[config.mk]
export PLATFORM = asap7
export DESIGN_NAME = morse_msg_sequencer
export DESIGN_NICKNAME = d
export VERILOG_FILES = /design/src/rtl/morse_msg_sequencer.sv
export SDC_FILE = /design/constraint.sdc
export NUM_CORES = 1
export LEC_CHECK = 0
export ABC_AREA = 0
export BUFFER_PORTS_ARGS = -buffer_cell BUFx4_ASAP7_75t_R
export CAP_MARGIN = 20
export CELL_PAD_IN_SITES_DETAIL_PLACEMENT = 0
export CELL_PAD_IN_SITES_GLOBAL_PLACEMENT = 1
export CORE_MARGIN = 0.75
export CORE_UTILIZATION = 53
export CORNER = BC
export DETAILED_ROUTE_END_ITERATION = 16
export PLACE_DENSITY = 0.85
export SETUP_SLACK_MARGIN = 2.0
export SLEW_MARGIN = 10
export SYNTH_ARGS = -nofsm -noshare
export SYNTH_HDL_FRONTEND = slang
export SYNTH_SLANG_ARGS = --single-unit
[constraint.sdc]
# times in ps, capacitances in fF
create_clock -name clk -period 390 [get_ports clk]
set_input_delay 58.5 -clock clk [delete_from_list [all_inputs] [get_ports clk]]
set_output_delay 58.5 -clock clk [all_outputs]
set_load 2 [all_outputs]
[src/rtl/morse_msg_sequencer.sv]
// Character FIFO plus launch sequencer for the Morse translator: presents one buffered
// character at a time on char/start, waits for busy to rise and fall, then enforces a guard gap.
module morse_msg_sequencer #(
   parameter int DEPTH  = 16,
   parameter int ACK_TO = 15,
   parameter int GUARD  = 2
) (
   input  logic                         clk,
   input  logic                         rst_n,
   input  logic                         enable,
   input  logic                         push_valid,
   input  logic [4:0]                   push_char,
   output logic                         push_ready,
   input  logic                         flush,
   input  logic                         busy_in,
   output logic [4:0]                   char_out,
   output logic                         start_out,
   output logic                         done_pulse,
   output logic                         timeout_err,
   output logic [$clog2(DEPTH+1)-1:0]   fifo_count,
   output logic                         seq_idle
);

   localparam int CNT_W   = $clog2(DEPTH + 1);
   localparam int PTR_W   = $clog2(DEPTH);
   localparam int TMR_MAX = (ACK_TO > GUARD) ? ACK_TO : GUARD;
   localparam int TMR_W   = $clog2(TMR_MAX + 1);

   localparam logic [CNT_W-1:0] FULL_CNT   = CNT_W'(DEPTH);
   localparam logic [TMR_W-1:0] ACK_LAST   = TMR_W'(ACK_TO - 1);
   localparam logic [TMR_W-1:0] GUARD_LAST = TMR_W'(GUARD - 1);

   typedef enum logic [2:0] {
      S_IDLE,
      S_LOAD,
      S_STROBE,
      S_WAIT_ACK,
      S_WAIT_DONE,
      S_GUARD
   } state_t;

   state_t state, state_nxt;

   logic [4:0]       mem [DEPTH];
   logic [PTR_W-1:0] wr_ptr, rd_ptr;
   logic [CNT_W-1:0] count;
   logic             push_en, pop_en, fifo_has_data;

   logic [TMR_W-1:0] timer, timer_nxt;
   logic [4:0]       char_nxt;
   logic             start_nxt, done_nxt, tmo_nxt;

   assign fifo_has_data = (count != '0);
   assign push_ready    = (count != FULL_CNT);
   assign push_en       = push_valid && push_ready && !flush;
   // A flush in the IDLE->LOAD cycle can leave LOAD with an empty FIFO; never pop then.
   assign pop_en        = (state == S_LOAD) && fifo_has_data && !flush;
   assign fifo_count    = count;
   assign seq_idle      = (state == S_IDLE);

   always_ff @(posedge clk) begin
      if (push_en) mem[wr_ptr] <= push_char;
   end

   always_ff @(posedge clk or negedge rst_n) begin
      if (!rst_n) begin
         wr_ptr <= '0;
         rd_ptr <= '0;
         count  <= '0;
      end else if (flush) begin
         wr_ptr <= '0;
         rd_ptr <= '0;
         count  <= '0;
      end else begin
         if (push_en) wr_ptr <= wr_ptr + 1'b1;
         if (pop_en)  rd_ptr <= rd_ptr + 1'b1;
         if (push_en && !pop_en)      count <= count + 1'b1;
         else if (pop_en && !push_en) count <= count - 1'b1;
      end
   end

   // State register together with the registered translator-facing outputs.
   always_ff @(posedge clk or negedge rst_n) begin
      if (!rst_n) begin
         state       <= S_IDLE;
         timer       <= '0;
         char_out    <= '0;
         start_out   <= 1'b0;
         done_pulse  <= 1'b0;
         timeout_err <= 1'b0;
      end else begin
         state       <= state_nxt;
         timer       <= timer_nxt;
         char_out    <= char_nxt;
         start_out   <= start_nxt;
         done_pulse  <= done_nxt;
         timeout_err <= tmo_nxt;
      end
   end

   always_comb begin
      state_nxt = state;
      case (state)
         S_IDLE:      if (enable && fifo_has_data) state_nxt = S_LOAD;
         S_LOAD:      state_nxt = fifo_has_data ? S_STROBE : S_IDLE;
         S_STROBE:    state_nxt = S_WAIT_ACK;
         S_WAIT_ACK: begin
            if (busy_in)                state_nxt = S_WAIT_DONE;
            else if (timer == ACK_LAST) state_nxt = S_GUARD;
         end
         // No timeout here: a word gap keeps the translator busy for a very long time.
         S_WAIT_DONE: if (!busy_in) state_nxt = S_GUARD;
         S_GUARD:     if (timer == GUARD_LAST) state_nxt = S_IDLE;
         default:     state_nxt = S_IDLE;
      endcase
   end

   always_comb begin
      start_nxt = start_out;
      done_nxt  = 1'b0;
      tmo_nxt   = 1'b0;
      timer_nxt = timer;
      char_nxt  = char_out;
      case (state)
         S_IDLE:   start_nxt = 1'b0;
         S_LOAD:   if (fifo_has_data) char_nxt = mem[rd_ptr];
         S_STROBE: begin
            start_nxt = 1'b1;
            timer_nxt = '0;
         end
         S_WAIT_ACK: begin
            if (busy_in) begin
               start_nxt = 1'b0;
            end else if (timer == ACK_LAST) begin
               start_nxt = 1'b0;
               tmo_nxt   = 1'b1;
               timer_nxt = '0;
            end else begin
               timer_nxt = timer + 1'b1;
            end
         end
         S_WAIT_DONE: begin
            if (!busy_in) begin
               done_nxt  = 1'b1;
               timer_nxt = '0;
            end
         end
         S_GUARD: begin
            start_nxt = 1'b0;
            timer_nxt = (timer == GUARD_LAST) ? '0 : timer + 1'b1;
         end
         default: start_nxt = 1'b0;
      endcase
   end

endmodule

Word level (Yosys, flattened, before mapping)
Memories as Yosys holds them, arrays and structs flattened. A register that Yosys moved wholly into a read port is not among the register bits.
Index checks and enable logic that the tools add are counted.
W data, S select, Z words.

word-level totals
  bits in registers = 23
  RAM bits = 80
  logic and storage cells = 79
  memories kept = 1

operators by class
  add/subtract/negate cells = 5
  eq/ne operators = 13
  multiplexer cells = 29
  bitwise logic cells = 1
  reductions and logical operators = 22

memory list
  memory  words  width  read ports  clocked after memory_dff  write ports  line  RTL
  mem     16     5      1           1                         1            44    logic [4:0] mem [DEPTH];

operator list
  kind                   count
  $mux W4                8
  $pmux W3 S6            1
  $pmux W4 S4            1
  $mux W3                5
  $mux W5                3
  $add A4 B1 Y4 const B  3
  $mux W1                9
  $logic_and A1 B1 Y1    7
  $eq A3 B2 Y1 const B   2
  $eq A3 B3 Y1 const B   2
  $ne A2 B2 Y1 const B   3
  $add A5 B1 Y5 const B  1
  $ne A5 B5 Y1 const B   1
  $reduce_bool A5 Y1     1
  $sub A5 B1 Y5 const B  1
  $eq A4 B1 Y1 const B   1
  $eq A4 B4 Y1 const B   1
  $logic_not A1 Y1       4
  $reduce_and A2 Y1      2
  $reduce_and A4 Y1      1
  $reduce_bool A2 Y1     2
  $reduce_bool A4 Y1     1
  $eq A3 B1 Y1 const B   1
  $logic_not A3 Y1       1
  8 further kinds        8

Depth between registers and ports, before layout
Gate-level depths: netlist of the first run.

  depth in word-level cells = 8
  mapped depth = 10
  mapped depth without buffers = 7

Worst setup path before layout of the first run
No wires, ideal clock.

  path type = reg2reg
  start point = reg count[2], in the netlist fifo_count[2]
  end point = reg count[3], in the netlist fifo_count[3]
  data arrival time = 261.9 ps
  data required time = 374.8 ps
  setup slack = 112.8 ps
  stages on the path, launching flop included = 10
  buffers on the path = 2
  period minus slack after synthesis = 277.2 ps
  cells stage by stage = DFFASRHQNx1 AND5x1 OR3x1 BUFx3 BUFx3 AND3x1 FAx1 AND3x1 OR3x1 AOI21x1

between the ends
  cells in the longest elaborated chain, start to end = 7
  elaborated cells on any way between the ends = 16
  classes of those cells = add/sub: 2; eq/ne: 1; mux: 3; reduce/logical: 10

ends and longest elaborated chain
  element                                                                line  RTL
  from (decl)                                                            46    logic [CNT_W-1:0] count;
  from (signal assigned)                                                 77    if (push_en && !pop_en) count <= count + 1'b1;
  from (signal assigned)                                                 78    else if (pop_en && !push_en) count <= count - 1'b1;
  parallel branches: the longest is 7 deep, another holds $sub A5 B1 Y5  n/a

Parallel ways; which one is timed is not known. The select of a mux whose other input is x is not followed.
A chain may end at the register's enable or synchronous reset.

==> results.md, run 1 <==
Finish:
- The final core area utilization is 57.1%.
- After the last flow step, the layout net total stands at 659.
- Once layout is complete, the cells apart from fillers number 742.
- The growth of design area from synthesis to finish is 5.76%.
- The number of antenna cells inserted is 0.
- The share of final-layout standard cells stronger than drive strength 1 is 27.0%.

Timing:
- The worst hold slack after final layout is 12.0 ps.
- Setup violations remaining at the end of the flow were counted as 0.
- Setup repair after global routing left no endpoint under its margin.
- The final worst clock skew is 3.45 ps.
- The worst slew margin relative to its limit is 41.1%.
- The number of failing hold endpoints at the final stage is 0.
- The share of the cycle needed by the critical path after routing is 72.1%.
- The sum of negative setup slack is 0 ps.
- Based on the critical path, the design can be clocked at up to 3.56 GHz.
- For the pin with the worst max-slew slack, the measured transition is 188 ps.
- The minimum clock period after layout is 281 ps.
- The number of slew-limit violations in the final report is 0.

Synth:
- Summed over all instances, the cell type with the most area after synthesis is DFFHQNx1_ASAP7_75t_R.
- Counting instances in the post-synthesis netlist gives the leading cell types as NAND2x1_ASAP7_75t_R, DFFHQNx1_ASAP7_75t_R, INVx1_ASAP7_75t_R.
- The post-synthesis area per instance is 0.129 um2.
- The fraction of registers with async set/reset is 25.9%.
- Ranked by total cell area, the synthesized netlist is headed by DFFHQNx1_ASAP7_75t_R, DFFASRHQNx1_ASAP7_75t_R, NAND2x1_ASAP7_75t_R, OA21x2_ASAP7_75t_R, OA211x2_ASAP7_75t_R.
- Among all flip-flop cells after synthesis, the most frequent one is DFFHQNx1_ASAP7_75t_R.
- The gate count of the mapped netlist is 628.
- For this run, the number of Yosys warnings is 1.
- After synthesis, the netlist uses 36 different library cells.
- The cell with the most instances after synthesis is NAND2x1_ASAP7_75t_R.
- After synthesis the netlist holds a flip-flop and latch count of 108.
- Sequential cells were found to cover 42.0% of the synthesized design area.
- The cell area after technology mapping is 80.8 um2.
- The top cell type by area accounts for 28.9% of the synthesized area.

Global routing:
- Global routing used 9.67% of the available tracks.
- The number of global-route vias before repair is 4806.
- The wire length of the first global-routing pass is 2380 um.
- The aggregate global routing overflow is 0.
- Entering global routing, the biggest net connects 75 pins.

Critical path:
- STA puts the critical path data arrival time at 319 ps.
- Of all nets on the critical path, the largest fanout is 74.
- The worst setup path is launched from a flop.
- The startpoint of the lowest-slack register-to-register path is rd_ptr[0].
- For the worst setup path, the data required time is 428 ps.
- The sort of element at the end of the critical path is a flop.
- The startpoint of the worst setup timing path is rd_ptr[0].
- The kind of critical path is reg2reg.

Power and ir drop:
- Power spread over the standard cell area amounts to 16700 nW/um2.
- The cell leakage power is 50.5 nW.
- The largest voltage drop on the vdd net is 3.78 mV.

Routing:
- The sum of routed wire length over all layers is 1480 um.
- For this block, the initial DRC count from the detailed router was 116.
- After detailed routing, the number of remaining DRC violations is 0.
- The number of detailed-route iterations in the first pass is 5.
- The count of vias placed by the detailed router is 5452.
- In the routed layout, each cell is associated on average with a via count of 7.35.
- After detailed routing, the average wire length per cell comes to 1.99 um.
- The number of nets still failing antenna checks after routing is 0.

Floorplanning:
- The horizontal die dimension is 13.8 um.
- The I/O pin count is 26.
- The floorplan has 45 rows.
- The vertical die dimension is 13.8 um.
- For this configuration, the core starts out at a cell density of 54.0%.
- The die covers 192 um2.
- The total area inside the core boundary comes to 150 um2.

Clock network:
- The clock passes through at most 2 buffers.
- Clock-pin slew was measured on the worst setup and hold paths at 23 ps.
- The number of clock buffers inserted by TritonCTS is 9.
- The total number of clock tree sinks is 108.
- In this run, post-CTS hold repair placed 0 buffers.
- The clock tree from TritonCTS is built.
- The insertion delay of the later-clocked pin in the worst-skew pair is 52 ps.
- The H-tree generated during clock tree synthesis spans 3 levels.
- Once the clock tree was built, the resizer swapped 0 gates to a different size.
- Once the clock tree was built, the setup fixing pass inserted 0 buffers.
- The cell sitting at the root of the clock tree is a BUFx4_ASAP7_75t_R.

Place:
- The HPWL after detailed placement is 1000 um.
- After detailed placement, the design holds a cell count of 726.
- The placer's final routability congestion estimate is 0.561.
- The port buffer count is 25.

Outcome:
- The flow ran to the end, and the final reports show no timing, DRC or antenna violations.

Flow run:
- The total of max-cap violations is 0.

Hold path:
- The min-delay analysis places its worst path in the category in2async.
[through the flow]
stage | total power, mW | area [um2] | setup slack, ps
6_report | 1.42 | 85.4 | 109
5_1_grt | 1.47 | 85.4 | 103
4_1_cts | 1.43 | 85.4 | 115
3_5_place_dp | 1.20 | 83.7 | 117
3_3_place_gp | 1.19 | 83.7 | 125
2_1_floorplan | 1.13 | 81.9 | 113
[path summary, 6_finish.rpt]
kind / slack (ps) / cells past startpoint / to
worst max register to register: 109 / 6 / char_out[3]
worst max-delay path: 109 / 6 / char_out[3]
worst min register to register: 40 / 1 / char_out[3]
max in group asynchronous: 359 / 1 / timer[3]
worst min-delay path: 12 / 1 / fifo_count[1]
min in group clk: 20 / 2 / fifo_count[3]
[power breakdown]
group          leakage [nW]  switching, mW  internal, mW  total, mW
registers              13.7          0.104         0.529      0.633
clock network          1.38          0.144        0.0929      0.237
logic                  35.4          0.266         0.288      0.554
total                  50.5          0.513         0.910       1.42
[metal layers]
metal | wire length (um) | GRT usage, % | vias to the layer above
M1 | - | - | 2134
M2 | 612 | 23.3 | 3009
M3 | 725 | 19.1 | 284
M4 | 117 | 2.34 | 25
M5 | 23 | 2.38 | 0
M6 | 0 | 0 | 0
M7 | 0 | 0 | -
[logic make-up (layout without fill, tap and decap cells)]
logic type | after synthesis | in the layout | synth area share (%)
buf+inv | 121 | 118 | 8.76
flops | 108 | 108 | 42.0
simple gates | 202 | 202 | 22.4
xor+xnor | 5 | 5 | 1.01
compound gates | 189 | 189 | 25.3
other cells | 1 | 28 | 0.0542
fa+ha+maj | 2 | 2 | 0.415
[flip-flops by register name, indices dropped and copies added (netlist names)]
register,count
rd_ptr,4
timeout_err,1
wr_ptr,4
start_out,1
state,3
done_pulse,1
char_out,5
mem,80
fifo_count,5
timer,4
[area by class of cell]
type / instances / area (um2)
fillers: 782 / 64.2
multi-input cells: 398 / 39.7
tie cells: 28 / 1.22
repair buffers: 28 / 2.87
clock buffers: 11 / 1.33
flip-flops and latches: 108 / 33.9
well taps: 90 / 2.62
clock inverters: 5 / 0.423
inverters: 74 / 3.30
[placed cells by master, fill, tap and decap left out, drive strengths merged, types with 2 or more instances in the layout]
cell type  synthesis  layout
AO21              45      45
NOR2              41      41
DFFHQN            80      80
AO221              2       2
OR3               16      16
OR5                2       2
OA33              10      10
INV               74      79
OA211             48      48
OA21              56      56
AND4              13      13
AOI21             14      14
BUF               47      39
TIEHI              1      28
OR2                3       3
NAND2             94      94
DFFASRHQN         28      28
AND2               7       7
OAI21              9       9
XNOR2              4       4
AND3              17      17
OR4                7       7
AO32               2       2
[critical path: stages, from the launching register on]
cell                     delay (ps)
DFFASRHQNx1_ASAP7_75t_R          75
BUFx6f_ASAP7_75t_R               33
NAND2x1_ASAP7_75t_R              32
OA211x2_ASAP7_75t_R              24
OA33x2_ASAP7_75t_R               22
AOI21x1_ASAP7_75t_R              11
AOI21x1_ASAP7_75t_R              12
Note: power is estimated with default switching activity, not from simulation.
==> run 2, diff against run 1 <==
--- a/config.mk
+++ b/config.mk
@@ -5,16 +5,16 @@
 export SDC_FILE = /design/constraint.sdc
 export NUM_CORES = 1
 export LEC_CHECK = 0
-export ABC_AREA = 0
+export ABC_AREA = 1
 export BUFFER_PORTS_ARGS = -buffer_cell BUFx4_ASAP7_75t_R
 export CAP_MARGIN = 20
 export CELL_PAD_IN_SITES_DETAIL_PLACEMENT = 0
 export CELL_PAD_IN_SITES_GLOBAL_PLACEMENT = 1
 export CORE_MARGIN = 0.75
-export CORE_UTILIZATION = 53
+export CORE_UTILIZATION = 45
 export CORNER = BC
 export DETAILED_ROUTE_END_ITERATION = 16
-export PLACE_DENSITY = 0.85
+export PLACE_DENSITY = 0.77
 export SETUP_SLACK_MARGIN = 2.0
 export SLEW_MARGIN = 10
 export SYNTH_ARGS = -nofsm -noshare
==> constraint.sdc (replaced) <==
# times in ps, capacitances in fF
create_clock -name clk -period 258 [get_ports clk]
set_input_delay 38.7 -clock clk [delete_from_list [all_inputs] [get_ports clk]]
set_output_delay 38.7 -clock clk [all_outputs]
set_load 2 [all_outputs]
==> run 2 against run 1 <==
Sequential share of layout area fell by 1.0 points. Total power grew 53%. Core utilization down 5.5 points. Clock-buffer cell count up 1. Clock power rose by 66%. First-iteration DRC count did not move. Global-route usage shrank 0.84 points. Combinational power grew 67%. Critical endpoint is now fifo_count[3]. Largest power group is now combinational logic.
==> results.md, run 2 <==
Outcome:
- Result of the run: finished, final reports clean (unchanged).

Clock network:
- The clock transition at the registers of the reported paths is 23 ps (about the same).
- The post-CTS resize count is 0 (unchanged).
- The insertion delay of the later-clocked pin in the worst-skew pair is 52 ps (about the same).
- The total number of clock tree sinks was 108 (unchanged).
- The number of clock buffers inserted by TritonCTS is 9 (unchanged).
- The root buffer selected by CTS is BUFx4_ASAP7_75t_R (unchanged).
- The clock tree buffer depth is 2 (unchanged).
- The depth of the CTS H-tree is 3 (unchanged).
- The clock tree from TritonCTS is built (unchanged).

Finish:
- The largest register by flop count was mem (unchanged).
- Highest-count cells in the layout ignoring fill and taps: OA21x2_ASAP7_75t_R, DFFHQNx1_ASAP7_75t_R, NAND2x1_ASAP7_75t_R, AO21x1_ASAP7_75t_R, INVx1_ASAP7_75t_R (was NAND2x1_ASAP7_75t_R, DFFHQNx1_ASAP7_75t_R, INVx1_ASAP7_75t_R, OA21x2_ASAP7_75t_R, OA211x2_ASAP7_75t_R).
- The growth of design area from synthesis to finish is 12.6% (was 5.76%).
- The total of fill cells in the finished design is 874 (was 782).
- The number of flip-flops in the largest register came to 80 (unchanged).
- The multi-input gate area in the final layout came to 39.8 um2 (was 39.7 um2).
- The register cell area after layout was 33.9 um2 (unchanged).
- The share of final-layout standard cells stronger than drive strength 1 was 31.0% (was 27.0%).
- The number of antenna cells inserted is 0 (unchanged).
- The number of nets at the end of the flow is 666 (was 659).
- The most frequent standard cell in the layout excluding fill and tap cells is OA21x2_ASAP7_75t_R (was NAND2x1_ASAP7_75t_R).

Critical path:
- The largest fanout on the critical path is 4 (was 74).
- The sort of element at the end of the critical path was a flop (unchanged).
- The arrival time of data at the critical path endpoint is 290 ps (was 319 ps).
- The kind of critical path was reg2reg (unchanged).
- The startpoint type of the worst setup path is a flop (unchanged).
- The required time of the critical path is 298 ps (was 428 ps).
- The register-to-register setup slack is 8 ps (was 109 ps).
- The number of cells on the worst reg-to-reg path is 10 (was 6).

Synth:
- The post-synthesis register bit count is 108 (unchanged).
- The register area share after synthesis is 43.6% (was 42.0%).
- Top post-synthesis cells by area: DFFHQNx1_ASAP7_75t_R, DFFASRHQNx1_ASAP7_75t_R, OA21x2_ASAP7_75t_R, NAND2x1_ASAP7_75t_R, AO21x1_ASAP7_75t_R (was DFFHQNx1_ASAP7_75t_R, DFFASRHQNx1_ASAP7_75t_R, NAND2x1_ASAP7_75t_R, OA21x2_ASAP7_75t_R, OA211x2_ASAP7_75t_R).
- Top cells by instance count after synthesis: OA21x2_ASAP7_75t_R, DFFHQNx1_ASAP7_75t_R, NAND2x1_ASAP7_75t_R (was NAND2x1_ASAP7_75t_R, DFFHQNx1_ASAP7_75t_R, INVx1_ASAP7_75t_R).
- The most used flip-flop cell after synthesis was DFFHQNx1_ASAP7_75t_R (unchanged).
- The number of warnings reported in the yosys synthesis log is 1 (unchanged).
- The gate count of the mapped netlist came to 581 (was 628).
- The top-area cell type share of the netlist area is 29.9% (was 28.9%).
- The cell with the most instances after synthesis is OA21x2_ASAP7_75t_R (was NAND2x1_ASAP7_75t_R).
- The cell taking the most area after synthesis is DFFHQNx1_ASAP7_75t_R (unchanged).
- The number of unique standard cell types used by synthesis is 34 (was 36).
- The fraction of registers with async set/reset is 25.9% (unchanged).
- The post-synthesis area per instance is 0.134 um2 (was 0.129 um2).
- The cell area after technology mapping came to 77.9 um2 (was 80.8 um2).

Power and ir drop:
- The power density over cell area is 24800 nW/um2 (was 16700 nW/um2).
- The switching power total is 0.779 mW (was 0.513 mW).
- The total power consumption of the routed design is 2.17 mW (was 1.42 mW).
- The share of power burned in registers is 39.3% (was 44.5%).
- The part of the total power dissipated in the clock network is 18.1% (was 16.6%).
- The largest voltage drop on the vdd net was 6.35 mV (was 3.78 mV).
- The switching portion of total power is 35.8% (was 36.1%).
- The cell leakage power is 55.2 nW (was 50.5 nW).
- The cell-internal power came to 1.40 mW (was 0.910 mW).
- The combinational share of power came to 42.6% (was 38.9%).

Routing:
- The number of nets still failing antenna checks after routing is 0 (unchanged).
- The count of vias placed by the detailed router is 5208 (was 5452).
- The number of detailed-route iterations in the first pass is 4 (was 5).
- The number of design-rule violations left by the first detailed-router iteration was 116 (unchanged).
- The sum of routed wire length over all layers is 1500 um (was 1480 um).
- The post-detailed-route wirelength per cell is 1.99 um (about the same).
- The detailed-route vias per instance is 6.90 (was 7.35).
- The detailed-route DRC error count is 0 (unchanged).

Place:
- The port buffer count is 25 (unchanged).
- The placer's final routability congestion estimate is 0.596 (was 0.561).
- The half-perimeter wire length after placement came to 1050 um (was 1000 um).

Floorplanning:
- The horizontal die dimension is 14.7 um (was 13.8 um).
- The I/O pin count is 26 (unchanged).
- The count of standard-cell rows is 48 (was 45).
- The core box area is 170 um2 (was 150 um2).
- The effective utilization at floorplan is 45.8% (was 54.0%).
- The die outline area is 215 um2 (was 192 um2).
- The vertical die dimension is 14.7 um (was 13.8 um).

Timing:
- The total of endpoints with negative setup slack in the final report was 0 (unchanged).
- Unrepaired setup endpoints after global routing: yes (was no).
- The sum of negative setup slack is 0 ps (unchanged).
- The slew of the pin with the lowest slew margin was 89.6 ps (was 188 ps).
- The final worst clock skew is 4.25 ps (was 3.45 ps).
- The number of slew-limit violations in the final report came to 0 (unchanged).
- The maximum clock frequency was 4.00 GHz (was 3.56 GHz).
- The minimum clock period after layout came to 250 ps (was 281 ps).
- The share of the cycle needed by the critical path after routing was 96.8% (was 72.1%).
- The worst slew margin relative to its limit is 72.0% (was 41.1%).
- The number of failing hold endpoints at the final stage is 0 (unchanged).

Hold path:
- Counting instances, the worst hold path has a depth of 3.
- The class of the worst hold path was in2reg (was in2async).

Global routing:
- The wire length of the first global-routing pass is 2380 um (about the same).
- The largest net degree at the start of global routing is 29 (was 75).
- The aggregate global-route resource usage is 8.83% (was 9.67%).
- The number of global-route vias before repair is 4784 (was 4806).
- The aggregate global routing overflow came to 0 (unchanged).

Flow run:
- The total of max-cap violations is 0 (unchanged).
==> run 2: cell types whose count changed after synthesis, moves of 5 or more <==
cell	before	now
AND4x1_ASAP7_75t_R	13	0
NAND2x1_ASAP7_75t_R	94	72
AO21x2_ASAP7_75t_R	0	10
OA211x2_ASAP7_75t_R	48	2
BUFx2_ASAP7_75t_R	39	14
NOR2x1_ASAP7_75t_R	41	47
OR3x1_ASAP7_75t_R	16	0
NAND2x2_ASAP7_75t_R	0	17
OAI21x1_ASAP7_75t_R	9	4
OA33x2_ASAP7_75t_R	10	0
AO221x1_ASAP7_75t_R	2	10
OA21x2_ASAP7_75t_R	56	83
AO21x1_ASAP7_75t_R	45	70
==> run 2: metal layers <==
layer	vias to the layer above	global-route usage [%]	wire length, um
M7	-	0	0
M6	0	0	2
M5	2	1.58	18
M4	25	2.71	115
M3	206	17.6	736
M2	2921	21.1	626
M1	2054	-	-
==> run 2: final timing paths <==
check	startpoint	end
max	fifo_count[3]	fifo_count[3]
min in group asynchronous	rst_n	fifo_count[3]
min reg2reg	char_out[2]	char_out[2]
max reg2reg	fifo_count[3]	fifo_count[3]
min	flush	rd_ptr[1]
max in group asynchronous	rst_n	state[2]
==> run 2: power groups by stage <==
stage                     clock network [mW]  logic (mW)  registers, mW
after global routing                   0.416       0.968          0.862
final                                  0.394       0.926          0.855
after floorplan                            0       0.710          0.884
after detailed placement                   0       0.903          0.880
after global placement                     0       0.899          0.879
after CTS                              0.398       0.907          0.856
==> run 2: what timing repair did <==
action	4_1_cts	5_1_grt
hold endpoints to repair	29	2
setup buffers	0	6
endpoints found under the setup margin	0	1
hold buffers	2	1
==> run 2: through the flow <==
step / cells / instance area [um2] / hold WS [ps] / utilization, % / setup slack [ps]
3_5_place_dp: 730 / 84.8 / 41.9 / 49.9 / 5.10
3_3_place_gp: 730 / 84.8 / 41.8 / 49.9 / 8.33
4_1_cts: 748 / 87.1 / 3.13 / 51.2 / 3.09
6_report: 755 / 87.7 / 12.3 / 51.6 / 8.26
2_1_floorplan: 608 / 79.2 / 21.8 / - / -0.195
5_1_grt: 755 / 87.7 / 9.88 / 51.6 / -0.725
==> run 2: layout make-up <==
class / instances / share of cell area, %
multi-input combinational: 387 / 45.4
sequential: 108 / 38.7
timing repair buffer: 50 / 5.35
inverter: 70 / 3.52
tap: 96 / 3.19
clock buffer: 12 / 1.76
tie: 28 / 1.40
clock inverter: 4 / 0.715
==> run 2: worst max-delay path: stages (launching register included) <==
cell                     delay [ps]
DFFASRHQNx1_ASAP7_75t_R          54
NAND2x2_ASAP7_75t_R              18
NOR2x2_ASAP7_75t_R               13
NAND2x2_ASAP7_75t_R              10
AOI21x1_ASAP7_75t_R              18
NAND3x1_ASAP7_75t_R              19
AOI21x1_ASAP7_75t_R              16
FAx1_ASAP7_75t_R                 21
XNOR2x2_ASAP7_75t_R              29
XOR2x2_ASAP7_75t_R               23
AO22x1_ASAP7_75t_R               15
==> run 2: kinds of logic (layout without fill, tap and decap cells) <==
kind of cell             Yosys count  count (layout)  synth area share, %
other                              1              28               0.0561
AND/OR/NAND/NOR                  172             172                 21.8
AO/OA/AOI/OAI                    209             209                 27.9
flip-flops                       108             108                 43.6
buffers and inverters             85             136                 5.37
XOR/XNOR                           5               5                 1.03
adder cells (fa/ha/maj)            1               1                0.262
